### src/rtl/ctrl_seq_if.sv
// Control-sequencer port bundle: fetch/decode inputs toward the sequencer,
// bus select, control strobes and status back out of it.
interface ctrl_seq_if #(parameter int OP_W = 4);
    logic            run;
    logic [OP_W-1:0] opcode;
    logic            zf;
    logic            cf;
    logic [2:0]      bus_sel;
    logic            pc_inc;
    logic            pc_load;
    logic            mar_load;
    logic            ram_rd;
    logic            ram_wr;
    logic            ir_load;
    logic            a_load;
    logic            b_load;
    logic            out_load;
    logic            flags_load;
    logic            alu_sub;
    logic [2:0]      tstate;
    logic            halted;

    modport master (
        output run, opcode, zf, cf,
        input  bus_sel, pc_inc, pc_load, mar_load, ram_rd, ram_wr, ir_load,
               a_load, b_load, out_load, flags_load, alu_sub, tstate, halted
    );

    modport slave (
        input  run, opcode, zf, cf,
        output bus_sel, pc_inc, pc_load, mar_load, ram_rd, ram_wr, ir_load,
               a_load, b_load, out_load, flags_load, alu_sub, tstate, halted
    );
endinterface

### src/rtl/ctrl_seq.sv
// T-state microsequencer for a small accumulator CPU: T0..T4 plus HALT,
// with all strobes decoded combinationally from state, opcode and flags.
module ctrl_seq #(
    parameter int OP_W = 4
) (
    input  logic     clk,
    input  logic     rst,
    ctrl_seq_if.slave cs
);
    localparam logic [2:0] ST_T0   = 3'd0;
    localparam logic [2:0] ST_T1   = 3'd1;
    localparam logic [2:0] ST_T2   = 3'd2;
    localparam logic [2:0] ST_T3   = 3'd3;
    localparam logic [2:0] ST_T4   = 3'd4;
    localparam logic [2:0] ST_HALT = 3'd5;

    localparam logic [2:0] BUS_NONE = 3'd0;
    localparam logic [2:0] BUS_PC   = 3'd1;
    localparam logic [2:0] BUS_IR   = 3'd2;
    localparam logic [2:0] BUS_RAM  = 3'd3;
    localparam logic [2:0] BUS_A    = 3'd4;
    localparam logic [2:0] BUS_ALU  = 3'd5;

    localparam logic [OP_W-1:0] OP_LDA = OP_W'(1);
    localparam logic [OP_W-1:0] OP_ADD = OP_W'(2);
    localparam logic [OP_W-1:0] OP_SUB = OP_W'(3);
    localparam logic [OP_W-1:0] OP_STA = OP_W'(4);
    localparam logic [OP_W-1:0] OP_LDI = OP_W'(5);
    localparam logic [OP_W-1:0] OP_JMP = OP_W'(6);
    localparam logic [OP_W-1:0] OP_JC  = OP_W'(7);
    localparam logic [OP_W-1:0] OP_JZ  = OP_W'(8);
    localparam logic [OP_W-1:0] OP_OUT = OP_W'(14);
    localparam logic [OP_W-1:0] OP_HLT = OP_W'(15);

    logic [2:0] state_q, state_d;
    logic [2:0] bus_sel;
    logic pc_inc, pc_load, mar_load, ram_rd, ram_wr, ir_load;
    logic a_load, b_load, out_load, flags_load, alu_sub;

    always_comb begin
        state_d    = state_q;
        bus_sel    = BUS_NONE;
        pc_inc     = 1'b0;
        pc_load    = 1'b0;
        mar_load   = 1'b0;
        ram_rd     = 1'b0;
        ram_wr     = 1'b0;
        ir_load    = 1'b0;
        a_load     = 1'b0;
        b_load     = 1'b0;
        out_load   = 1'b0;
        flags_load = 1'b0;
        alu_sub    = 1'b0;
        case (state_q)
            ST_T0: begin
                if (cs.run) begin
                    mar_load = 1'b1;
                    bus_sel  = BUS_PC;
                    state_d  = ST_T1;
                end
            end
            ST_T1: begin
                ram_rd  = 1'b1;
                ir_load = 1'b1;
                pc_inc  = 1'b1;
                bus_sel = BUS_RAM;
                state_d = ST_T2;
            end
            ST_T2: begin
                state_d = ST_T0;
                case (cs.opcode)
                    OP_LDA, OP_ADD, OP_SUB, OP_STA: begin
                        mar_load = 1'b1;
                        bus_sel  = BUS_IR;
                        state_d  = ST_T3;
                    end
                    OP_LDI: begin
                        a_load  = 1'b1;
                        bus_sel = BUS_IR;
                    end
                    OP_JMP: begin
                        pc_load = 1'b1;
                        bus_sel = BUS_IR;
                    end
                    // Not-taken jumps leave the bus idle so nothing drives it pointlessly.
                    OP_JC: begin
                        pc_load = cs.cf;
                        bus_sel = cs.cf ? BUS_IR : BUS_NONE;
                    end
                    OP_JZ: begin
                        pc_load = cs.zf;
                        bus_sel = cs.zf ? BUS_IR : BUS_NONE;
                    end
                    OP_OUT: begin
                        out_load = 1'b1;
                        bus_sel  = BUS_A;
                    end
                    OP_HLT:  state_d = ST_HALT;
                    default: state_d = ST_T0;
                endcase
            end
            ST_T3: begin
                state_d = ST_T0;
                case (cs.opcode)
                    OP_LDA: begin
                        ram_rd  = 1'b1;
                        a_load  = 1'b1;
                        bus_sel = BUS_RAM;
                    end
                    OP_ADD, OP_SUB: begin
                        ram_rd  = 1'b1;
                        b_load  = 1'b1;
                        bus_sel = BUS_RAM;
                        state_d = ST_T4;
                    end
                    OP_STA: begin
                        ram_wr  = 1'b1;
                        bus_sel = BUS_A;
                    end
                    default: state_d = ST_T0;
                endcase
            end
            ST_T4: begin
                state_d = ST_T0;
                if (cs.opcode == OP_ADD || cs.opcode == OP_SUB) begin
                    a_load     = 1'b1;
                    flags_load = 1'b1;
                    alu_sub    = (cs.opcode == OP_SUB);
                    bus_sel    = BUS_ALU;
                end
            end
            ST_HALT: state_d = ST_HALT;
            default: state_d = ST_T0;
        endcase
    end

    always_ff @(posedge clk or posedge rst) begin
        if (rst) state_q <= ST_T0;
        else     state_q <= state_d;
    end

    // Reset gates the decode directly so strobes drop without waiting for a clock.
    assign cs.bus_sel    = rst ? BUS_NONE : bus_sel;
    assign cs.pc_inc     = pc_inc     & ~rst;
    assign cs.pc_load    = pc_load    & ~rst;
    assign cs.mar_load   = mar_load   & ~rst;
    assign cs.ram_rd     = ram_rd     & ~rst;
    assign cs.ram_wr     = ram_wr     & ~rst;
    assign cs.ir_load    = ir_load    & ~rst;
    assign cs.a_load     = a_load     & ~rst;
    assign cs.b_load     = b_load     & ~rst;
    assign cs.out_load   = out_load   & ~rst;
    assign cs.flags_load = flags_load & ~rst;
    assign cs.alu_sub    = alu_sub    & ~rst;
    assign cs.halted     = (state_q == ST_HALT);
    assign cs.tstate     = (state_q == ST_HALT) ? ST_T0 : state_q;
endmodule

### src/flat_wrapper.sv
// flat-port wrapper written by rule: the top's interface ports become plain ports
module ctrl_seq_flat 
#(
    parameter int OP_W = 4
)
  (clk, rst, cs_run, cs_opcode, cs_zf, cs_cf, cs_bus_sel, cs_pc_inc, cs_pc_load, cs_mar_load, cs_ram_rd, cs_ram_wr, cs_ir_load, cs_a_load, cs_b_load, cs_out_load, cs_flags_load, cs_alu_sub, cs_tstate, cs_halted);
  ctrl_seq_if #(.OP_W(OP_W)) cs_i ();
  input  logic clk;
  input  logic rst;
  input wire logic [$bits(cs_i.run)-1:0] cs_run;
  input wire logic [$bits(cs_i.opcode)-1:0] cs_opcode;
  input wire logic [$bits(cs_i.zf)-1:0] cs_zf;
  input wire logic [$bits(cs_i.cf)-1:0] cs_cf;
  output wire logic [$bits(cs_i.bus_sel)-1:0] cs_bus_sel;
  output wire logic [$bits(cs_i.pc_inc)-1:0] cs_pc_inc;
  output wire logic [$bits(cs_i.pc_load)-1:0] cs_pc_load;
  output wire logic [$bits(cs_i.mar_load)-1:0] cs_mar_load;
  output wire logic [$bits(cs_i.ram_rd)-1:0] cs_ram_rd;
  output wire logic [$bits(cs_i.ram_wr)-1:0] cs_ram_wr;
  output wire logic [$bits(cs_i.ir_load)-1:0] cs_ir_load;
  output wire logic [$bits(cs_i.a_load)-1:0] cs_a_load;
  output wire logic [$bits(cs_i.b_load)-1:0] cs_b_load;
  output wire logic [$bits(cs_i.out_load)-1:0] cs_out_load;
  output wire logic [$bits(cs_i.flags_load)-1:0] cs_flags_load;
  output wire logic [$bits(cs_i.alu_sub)-1:0] cs_alu_sub;
  output wire logic [$bits(cs_i.tstate)-1:0] cs_tstate;
  output wire logic [$bits(cs_i.halted)-1:0] cs_halted;
  assign cs_i.run = cs_run;
  assign cs_i.opcode = cs_opcode;
  assign cs_i.zf = cs_zf;
  assign cs_i.cf = cs_cf;
  assign cs_bus_sel = cs_i.bus_sel;
  assign cs_pc_inc = cs_i.pc_inc;
  assign cs_pc_load = cs_i.pc_load;
  assign cs_mar_load = cs_i.mar_load;
  assign cs_ram_rd = cs_i.ram_rd;
  assign cs_ram_wr = cs_i.ram_wr;
  assign cs_ir_load = cs_i.ir_load;
  assign cs_a_load = cs_i.a_load;
  assign cs_b_load = cs_i.b_load;
  assign cs_out_load = cs_i.out_load;
  assign cs_flags_load = cs_i.flags_load;
  assign cs_alu_sub = cs_i.alu_sub;
  assign cs_tstate = cs_i.tstate;
  assign cs_halted = cs_i.halted;
  ctrl_seq #(.OP_W(OP_W)) u_core (.clk(clk), .rst(rst), .cs(cs_i));
endmodule
### config.mk
export PLATFORM = asap7
export DESIGN_NAME = ctrl_seq_flat
export DESIGN_NICKNAME = d
export VERILOG_FILES = /design/src/rtl/ctrl_seq_if.sv /design/src/rtl/ctrl_seq.sv /design/src/flat_wrapper.sv
export SDC_FILE = /design/constraint.sdc
export NUM_CORES = 1
export LEC_CHECK = 0
export BUFFER_PORTS_ARGS = -buffer_cell BUFx4_ASAP7_75t_R
export CAP_MARGIN = 20
export CORE_MARGIN = 1
export CORE_UTILIZATION = 47
export CORNER = BC
export DETAILED_ROUTE_END_ITERATION = 8
export MAX_ROUTING_LAYER = M5
export PLACE_DENSITY = 0.84
export SYNTH_ARGS = -nofsm -noshare
export SYNTH_HDL_FRONTEND = slang
export SYNTH_SLANG_ARGS = --single-unit
### constraint.sdc
# times in ps, capacitances in fF
create_clock -name clk -period 170 [get_ports clk]
set_input_delay 17 -clock clk [delete_from_list [all_inputs] [get_ports clk]]
set_output_delay 17 -clock clk [all_outputs]
set_load 2 [all_outputs]
==> results of run 1 <==
-- placed cells by master (no fill, tap or decap), types with 3 or more instances in the layout --
cell         instances
TIEHIx1              3
NOR2x2               3
OA21x2               5
DFFASRHQNx1          3
BUFx3               13
AND4x1               5
AND4x2               4
OR3x1                3
BUFx6f              11
BUFx2                4
INVx2                3
BUFx4f               4
AO21x1               4
AND3x1               4
BUFx4               16
INVx1                5
-- worst paths after layout --
kind | start | depth (start not counted) | slack [ps] | end
hold / removal | rst | 3 | 12 | u_core.state_q[0]
max in group asynchronous | rst | 3 | 145 | u_core.state_q[2]
setup / recovery | u_core.state_q[1] | 6 | -19 | cs_bus_sel[2]
min in group clk | cs_run | 3 | 15 | u_core.state_q[0]
setup reg to reg | u_core.state_q[2] | 6 | 5 | u_core.state_q[0]
hold reg to reg | u_core.state_q[0] | 4 | 78 | u_core.state_q[1]
-- cell families (layout without fill, tap and decap cells) --
logic type | Yosys count | count (layout)
AND/OR/NAND/NOR | 32 | 32
buffers and inverters | 18 | 57
AO/OA/AOI/OAI | 14 | 14
flip-flops | 3 | 3
XOR/XNOR | 2 | 2
other | 1 | 3
-- worst reg2reg max path, stage by stage (launching register included) --
cell and delay (ps):
DFFASRHQNx1 54, BUFx3 21, AND3x1 20, BUFx3 15
BUFx3 15, NOR3x1 13, AOI22x1 13
-- final cells by class --
cell class                      count  area share, %
Multi-Input combinational cell     48           42.2
Timing Repair Buffer               44           36.1
Sequential cell                     3           8.48
Tap cell                           28           6.09
Inverter                            9           4.02
Clock buffer                        4           2.17
Tie cell                            3          0.978
-- power breakdown --
group          switching [W]  total [W]  internal (W)
sequential        0.00000644  0.0000429     0.0000364
clock              0.0000155  0.0000462     0.0000307
combinational       0.000152   0.000345      0.000193
total               0.000174   0.000434      0.000260
-- per-stage QoR --
stage	hold slack [ps]	setup slack (ps)	total power [W]
finish	11.9	-19.5	0.000434
floorplan	6.22	13.9	0.000230
global placement	37.7	1.77	0.000310
detailed placement	39.0	-0.364	0.000314
CTS	10.1	-17.2	0.000409
global route	11.6	-23.0	0.000446
-- repair_timing --
| item | CTS | global route |
|---|---|---|
| gates resized for setup | 12 | 14 |
| setup buffers | 10 | 1 |
| pin swaps | 12 | 4 |
| setup endpoints to repair | 11 | 14 |
-- metal layers --
metal / global-route usage [%] / share of wire, %
M2: 16.3 / 32
M3: 17.8 / 50
M4: 2.01 / 13
M5: 2.91 / 3.7
M6: - / 0
M7: - / 0
==> results_dict.tcl, run 1 <==
set metrics [dict create \
    seq_area_um2 1.14 \
    port_buffers 26 \
    first_iter_violations 5 \
    netlist_instances 70 \
    synth_cell_types 30 \
    routedLengthm2_um 79 \
    coreArea_um2 15.3 \
    area_delta_synth_final_pct 69.7 \
    synth_comb_area_leader "simple AND/OR/NAND/NOR gates" \
    finalClockSkew_ps 0.738 \
    violations "negative setup slack" \
    finalCoreUtilization_pct 87.6 \
    cpLargestDelayFamily "simple AND/OR/NAND/NOR gates" \
    maxSlewHeadroom_pct 87.2 \
    report.final.slew_viol_count 0 \
    grt_usage_pct 10.5 \
    yosysWarnings 1 \
    hold_buffers 0 \
    grt_pass1_vias 818 \
    vdd_ir_drop_max_mv 11.9 \
    stdcell_count 139 \
    fill_cells 64 \
    fmax_mhz 5280 \
    worstSetupPathType "reg -> out" \
    multi_input_area_um2 5.66 \
    ios 27 \
    crit_buf_inv 3 \
    routabilityCongestion 0.524 \
    ys.flop_type "DFFASRHQNx1" \
    reg.largest.list "u_core.state_q x3" \
    cts.path.max_buffers 2 \
    synthDominantCellAreaShare_pct 14.4 \
    crit_top_cell "BUFx6f" \
    worst-path-max-fanout 5 \
    post-route-cell-area_um2 13.4 \
    critPathSlowestCell "DFFASRHQNx1" \
    largest_reg_flops 3 \
    cp-end-kind "output pin" \
    dieArea_um2 37.2 \
    status "complete, but fails checks" \
    regMostFlops "u_core.state_q" \
    dp_hpwl_um 170 \
    synthAdderAreaFrac_pct 0 \
    grt_max_degree 10 \
    rows 14 \
    clock_sinks 3 \
    wl_per_cell_um 1.77 \
    nNetsFinal 121 \
    min_path_type "in -> async" \
    first_pass_iters 2 \
    syn_area_um2 7.90 \
    synth.area.top_cells "DFFASRHQNx1, AND4x1, AND3x1, OA21x2, AND4x2" \
    synth_xor_area_share_pct 4.24 \
    placed_cell_area_um2 11.4 \
    clock-root-buffer "BUFx2" \
    placed_cells 125 \
    min_period_over_period_pct 111 \
    setup.worst_path.start_class "flip-flop" \
    hold_violations 0 \
    synth_common_cells "AND3x1, AND4x1, INVx1, OA21x2, AO21x1" \
    crit_arrival_ps 172 \
    via_per_inst 6.28 \
    cap_violations 0 \
    async_reset_ff_share_pct 100 \
    synth_compound_area_share_pct 18.6 \
    finalSetupTns_ps -134 \
    cts_buffers 3 \
    drc_errors 0 \
    max_stage_delay_ps 41 \
    finalCriticalPeriod_ps 189 \
    crit_required_ps 153 \
    insertion_delay_ps 25 \
    tritoncts "built" \
    fin_ws_ps -19.5 \
    grt_overflow 0 \
    synth_area_leader_cell "DFFASRHQNx1" \
    cp_cell_sequence "BUFx6f, INVx8, AND4x1, AND5x2, OR3x2, BUFx6f" \
    pwr_density_cell_mw_per_mm2 32300 \
    start_util_pct 51.6 \
    rsz0062_at_grt "yes" \
    grt_pass1_wl_um 376 \
    die_h_um 6.10 \
    vias 873 \
    htree_levels 1 \
    totalWireLength_um 246 \
    synth.avg_cell_area_um2 0.113 \
    antenna_cells 0 \
    setup-violations-final 9 \
    yosysSeqAreaShare_pct 14.4 \
    die-width_um 6.10 \
    m3_length_um 124 \
    path_clk_slew_ps 8 \
    drive_gt1_share_pct 68.5 \
    power.leakage_nw 10.3 \
    final_antenna_net_count 0 \
    wl_m4_um 32 \
    tightestPinTransition_ps 41.0 \
    synth_simple_gate_area_share_pct 44.1 \
    ys_ff_latch 3 \
]
Note: power is estimated with default switching activity, not from simulation.
==> run 2: changes to the inputs <==
--- a/config.mk
+++ b/config.mk
@@ -5,7 +5,7 @@
 export SDC_FILE = /design/constraint.sdc
 export NUM_CORES = 1
 export LEC_CHECK = 0
-export BUFFER_PORTS_ARGS = -buffer_cell BUFx4_ASAP7_75t_R
+export BUFFER_PORTS_ARGS = -buffer_cell BUFx2_ASAP7_75t_R
 export CAP_MARGIN = 20
 export CORE_MARGIN = 1
 export CORE_UTILIZATION = 47
==> run 2 against run 1 <==
  * The flow still finishes with violations (negative setup slack)
  * Highest routed layer unchanged
  * Combinational power fell by 13%
  * Count of clock-buffer cells in the layout did not move
  * First-iteration DRC count rose to 3.6 times the previous value
  * Critical endpoint is now cs_bus_sel[0]
  * Critical path type unchanged
==> results_dict.tcl, run 2 (synthesis results as in run 1) <==
set metrics [dict create \
    status "complete, but fails checks" \
    violations "negative setup slack" \
    port_buffers 26 \
    crit_required_ps 153 \
    rows 14 \
    finalPower_w 0.000390 \
    regMostFlops "u_core.state_q" \
    die_h_um 6.10 \
    vdd_ir_drop_max_mv 7.87 \
    clock_sinks 3 \
    seq_area_um2 1.14 \
    setup.worst_path.start_class "flip-flop" \
    antenna_cells 0 \
    cp-end-kind "output pin" \
    critPathSlowestCell "DFFASRHQNx1" \
    vias 814 \
    maxSlewHeadroom_pct 86.3 \
    path_clk_slew_ps 7 \
    insertion_delay_ps 25 \
    coreArea_um2 15.3 \
    fmax_mhz 5320 \
    fill_cells 74 \
    first_iter_violations 18 \
    area_delta_synth_final_pct 52.8 \
    cp_cell_sequence "BUFx3, AND3x1, AO32x1, OA21x2, BUFx3" \
    grt_pass1_wl_um 341 \
    setup-violations-final 10 \
    pwr_density_cell_mw_per_mm2 32300 \
    drive_gt1_share_pct 66.1 \
    reg.largest.list "u_core.state_q x3" \
    multi_input_area_um2 5.37 \
    start_util_pct 51.6 \
    cpLargestDelayFamily "flip-flops" \
    die-width_um 6.10 \
    cap_violations 0 \
    crit_arrival_ps 171 \
    grt_overflow 0 \
    dp_hpwl_um 154 \
    stdcell_count 140 \
    min_period_over_period_pct 110 \
    dieArea_um2 37.2 \
    wl_per_cell_um 1.47 \
    grt_usage_pct 9.44 \
    grt_max_degree 8 \
    worstSetupPathType "reg -> out" \
    via_per_inst 5.81 \
    final_common_cell "BUFx3" \
    finalClockSkew_ps 0.716 \
    min_path_type "in -> reg" \
    first_pass_iters 2 \
    crit_top_cell "BUFx3" \
    grt_pass1_vias 786 \
    final_antenna_net_count 0 \
    rsz0062_at_grt "yes" \
    hold_violations 0 \
    finalCriticalPeriod_ps 188 \
    tritoncts "built" \
    ios 27 \
    report.final.slew_viol_count 0 \
    cts.path.max_buffers 2 \
    htree_levels 1 \
    reg2reg_slack_ps -3 \
    post-place-ws_ps 1.91 \
    routabilityCongestion 0.517 \
    fin_ws_ps -17.8 \
    cts_buffers 3 \
    totalWireLength_um 206 \
    placed_cells 125 \
    nNetsFinal 122 \
    max_stage_delay_ps 56 \
    largest_reg_flops 3 \
    worst-path-max-fanout 7 \
    power.leakage_nw 8.49 \
    drc_errors 0 \
    crit_buf_inv 2 \
    holdWs_ps 7.31 \
    clock-root-buffer "BUFx2" \
    tightestPinTransition_ps 43.7 \
    mostFrequentLayoutCells "BUFx3, BUFx2, AND4x1" \
]
[run 2: routing by layer]
layer | GRT usage [%] | vias to the layer above | routed length (µm) | share of wire (%)
M4 | 2.48 | 19 | 29 | 14
M2 | 15.3 | 399 | 68 | 33
M5 | 4.13 | 0 | 16 | 7.8
M3 | 13.7 | 73 | 92 | 45
M7 | - | - | 0 | 0
M6 | - | 0 | 0 | 0
M1 | - | 323 | - | -
[run 2: layout make-up]
type | instances | share of cell area [%]
well taps | 28 | 6.76
repair buffers | 45 | 31.4
tie cells | 3 | 1.09
inverters | 9 | 4.47
clock buffers | 4 | 2.42
flip-flops and latches | 3 | 9.42
multi-input cells | 48 | 44.4
[run 2: worst paths after layout]
kind,from,endpoint,cells past startpoint
max,u_core.state_q[2],cs_bus_sel[0],5
min,cs_run,u_core.state_q[0],3
max reg2reg,u_core.state_q[2],u_core.state_q[0],6
min reg2reg,u_core.state_q[0],u_core.state_q[1],4
max in group asynchronous,rst,u_core.state_q[2],3
min in group asynchronous,rst,u_core.state_q[1],3
[run 2: metrics by stage]
step           instance area, µm²  util [%]  setup TNS [ps]
6_report                     12.1      78.9            -107
5_1_grt                      12.1      78.9            -155
4_1_cts                      11.9      77.9           -96.1
3_5_place_dp                 10.6      69.4               0
3_3_place_gp                 10.6      69.4               0
2_1_floorplan                7.99         -               0
[run 2: report_power, final]
| part | internal [W] | switching [W] | total (W) |
|---|---|---|---|
| Sequential | 0.0000365 | 0.00000903 | 0.0000455 |
| Combinational | 0.000164 | 0.000136 | 0.000300 |
| Clock | 0.0000307 | 0.0000141 | 0.0000448 |
| Total | 0.000231 | 0.000159 | 0.000390 |
[run 2: what timing repair did]
action,in CTS,in global routing
endpoints found under the hold margin,3,0
hold buffers,1,0
pin swaps,9,0
setup buffers,9,1
resized for setup,7,4
setup endpoints to repair,10,14
[run 2: worst min-delay path, stage by stage]
cell     delay (ps)
BUFx2            13
INVx1             7
AOI22x1           6
==> run 3: changes to the inputs <==
--- a/config.mk
+++ b/config.mk
@@ -8,11 +8,11 @@
 export BUFFER_PORTS_ARGS = -buffer_cell BUFx2_ASAP7_75t_R
 export CAP_MARGIN = 20
 export CORE_MARGIN = 1
-export CORE_UTILIZATION = 47
+export CORE_UTILIZATION = 40
 export CORNER = BC
 export DETAILED_ROUTE_END_ITERATION = 8
 export MAX_ROUTING_LAYER = M5
-export PLACE_DENSITY = 0.84
+export PLACE_DENSITY = 0.74
 export SYNTH_ARGS = -nofsm -noshare
 export SYNTH_HDL_FRONTEND = slang
 export SYNTH_SLANG_ARGS = --single-unit
==> run 3 against run 2 <==
  * Final cell count unchanged
  * First-iteration DRC count decreased by 28%
  * Maximum frequency decreased by 0.48%
  * The run still ends with negative setup slack unresolved
  * Worst setup slack got worse by 0.90 ps
  * Global-route usage decreased by 1.8 points
  * Hold slack improved by 0.87 ps
  * Core utilization decreased by 16 points
==> results_dict.tcl, run 3 (synthesis results as in run 1) <==
set metrics [dict create \
    wl_per_cell_um 1.36 \
    start_util_pct 41.8 \
    final_antenna_net_count 0 \
    clock_sinks 3 \
    maxSlewHeadroom_pct 89.5 \
    first_iter_violations 13 \
    dp_hpwl_um 157 \
    coreArea_um2 18.9 \
    crit_arrival_ps 172 \
    cp_cell_sequence "BUFx6f, INVx8, AND4x1, AND5x2, OR3x2, BUFx3" \
    finalCriticalPeriod_ps 189 \
    m3_length_um 92 \
    finalClockSkew_ps 0.736 \
    hold_buffers 0 \
    cpLargestDelayFamily "simple AND/OR/NAND/NOR gates" \
    report.final.slew_viol_count 0 \
    hold_violations 0 \
    first_pass_iters 2 \
    vias 799 \
    via_per_inst 5.71 \
    crit_buf_inv 3 \
    die_h_um 6.44 \
    grt_pass1_wl_um 321 \
    worst-path-max-fanout 7 \
    insertion_delay_ps 25 \
    power.leakage_nw 8.06 \
    min_path_type "in -> reg" \
    reg.largest.list "u_core.state_q x3" \
    crit_required_ps 153 \
    port_buffers 26 \
    finalSetupTns_ps -91.5 \
    mostFrequentLayoutCells "BUFx2, BUFx3, AND3x1" \
    grt_pass1_vias 796 \
    fmax_mhz 5300 \
    largest_reg_flops 3 \
    post-route-cell-area_um2 11.8 \
    cp-end-kind "output pin" \
    ios 27 \
    dieArea_um2 41.5 \
    final_common_cell "BUFx2" \
    die-width_um 6.44 \
    placed_cells 129 \
    antenna_cells 0 \
    status "complete, but fails checks" \
    htree_levels 1 \
    drive_gt1_share_pct 64.8 \
    setup.worst_path.start_class "flip-flop" \
    holdWs_ps 8.18 \
    worstSetupPathType "reg -> out" \
    pwr_density_cell_mw_per_mm2 32200 \
    routabilityCongestion 0.491 \
    post-place-ws_ps 0.318 \
    cap_violations 0 \
    wl_m4_um 20 \
    placed_cell_area_um2 10.7 \
    rows 16 \
    grt_overflow 0 \
    clock-root-buffer "BUFx2" \
    routedLengthm2_um 67 \
    vdd_ir_drop_max_mv 8.45 \
    drc_errors 0 \
    max_stage_delay_ps 41 \
    grt_usage_pct 7.66 \
    fin_ws_ps -18.7 \
    grt_max_degree 9 \
    nNetsFinal 118 \
    critPathSlowestCell "DFFASRHQNx1" \
    area_delta_synth_final_pct 49.8 \
    setup-violations-final 8 \
    stdcell_count 140 \
    regMostFlops "u_core.state_q" \
    tightestPinTransition_ps 33.5 \
    cts_buffers 3 \
    violations "negative setup slack" \
    cts.path.max_buffers 2 \
    totalWireLength_um 191 \
    min_period_over_period_pct 111 \
    rsz0062_at_grt "yes" \
    path_clk_slew_ps 7 \
    tritoncts "built" \
]
run 3: cell types whose count changed in the layout (fill, tap and decap cells not counted):
| cell | change |
|---|---|
| AND2x2 | +1 |
| AND2x4 | -1 |
| AND3x1 | +1 |
| AND3x2 | -1 |
| AND4x1 | -1 |
| AND4x2 | +1 |
| BUFx3 | -5 |
| BUFx6f | +1 |
run 3: power by group:
group          leakage, nW  switching (W)  internal [W]
Sequential           0.327     0.00000584     0.0000365
Clock                0.174      0.0000134     0.0000307
Combinational         7.56       0.000136      0.000160
run 3: routing by layer:
| layer | track usage [%] | vias to the layer above | share of wire, % |
|---|---|---|---|
| M7 | - | - | 0 |
| M6 | - | 0 | 0 |
| M5 | 3.11 | 0 | 5.2 |
| M4 | 1.92 | 13 | 10 |
| M3 | 11.7 | 56 | 48 |
| M2 | 12.0 | 415 | 35 |
| M1 | - | 315 | - |
run 3: final timing paths:
check                                  start           endpoint  slack (ps)  cells past startpoint
setup reg to reg           u_core.state_q[1]  u_core.state_q[0]           9                      7
hold / removal                        cs_run  u_core.state_q[0]           8                      3
min in group asynchronous                rst  u_core.state_q[0]           9                      3
hold reg to reg            u_core.state_q[0]  u_core.state_q[1]          75                      4
max in group asynchronous                rst  u_core.state_q[1]         148                      3
setup / recovery           u_core.state_q[1]      cs_bus_sel[2]         -19                      6
run 3: area by class of cell:
class	instances	area [µm²]
Tie cell	3	0.131
Multi-Input combinational cell	48	5.31
Inverter	9	0.539
Timing Repair Buffer	41	3.50
Tap cell	32	0.933
Clock buffer	4	0.292
Sequential cell	3	1.14
Fill cell	108	7.06
run 3: timing repair:
item	4_1_cts	5_1_grt
pin swaps	7	0
setup buffers	7	0
gates resized for setup	6	5
endpoints found under the setup margin	12	10
endpoints found under the hold margin	0	0
run 3: metrics by stage:
stage	total power [W]	utilization, %
finish	0.000382	62.7
global route	0.000394	62.7
CTS	0.000375	62.1
detailed placement	0.000287	56.6
global placement	0.000286	56.6
floorplan	0.000230	-
run 3: worst reg2reg max path: stages, from the launching register on:
cell and delay [ps]:
DFFASRHQNx1 41, BUFx6f 18, BUFx3 15, AND3x1 19, BUFx3 15, BUFx3 14
NOR3x1 12, AOI22x1 12
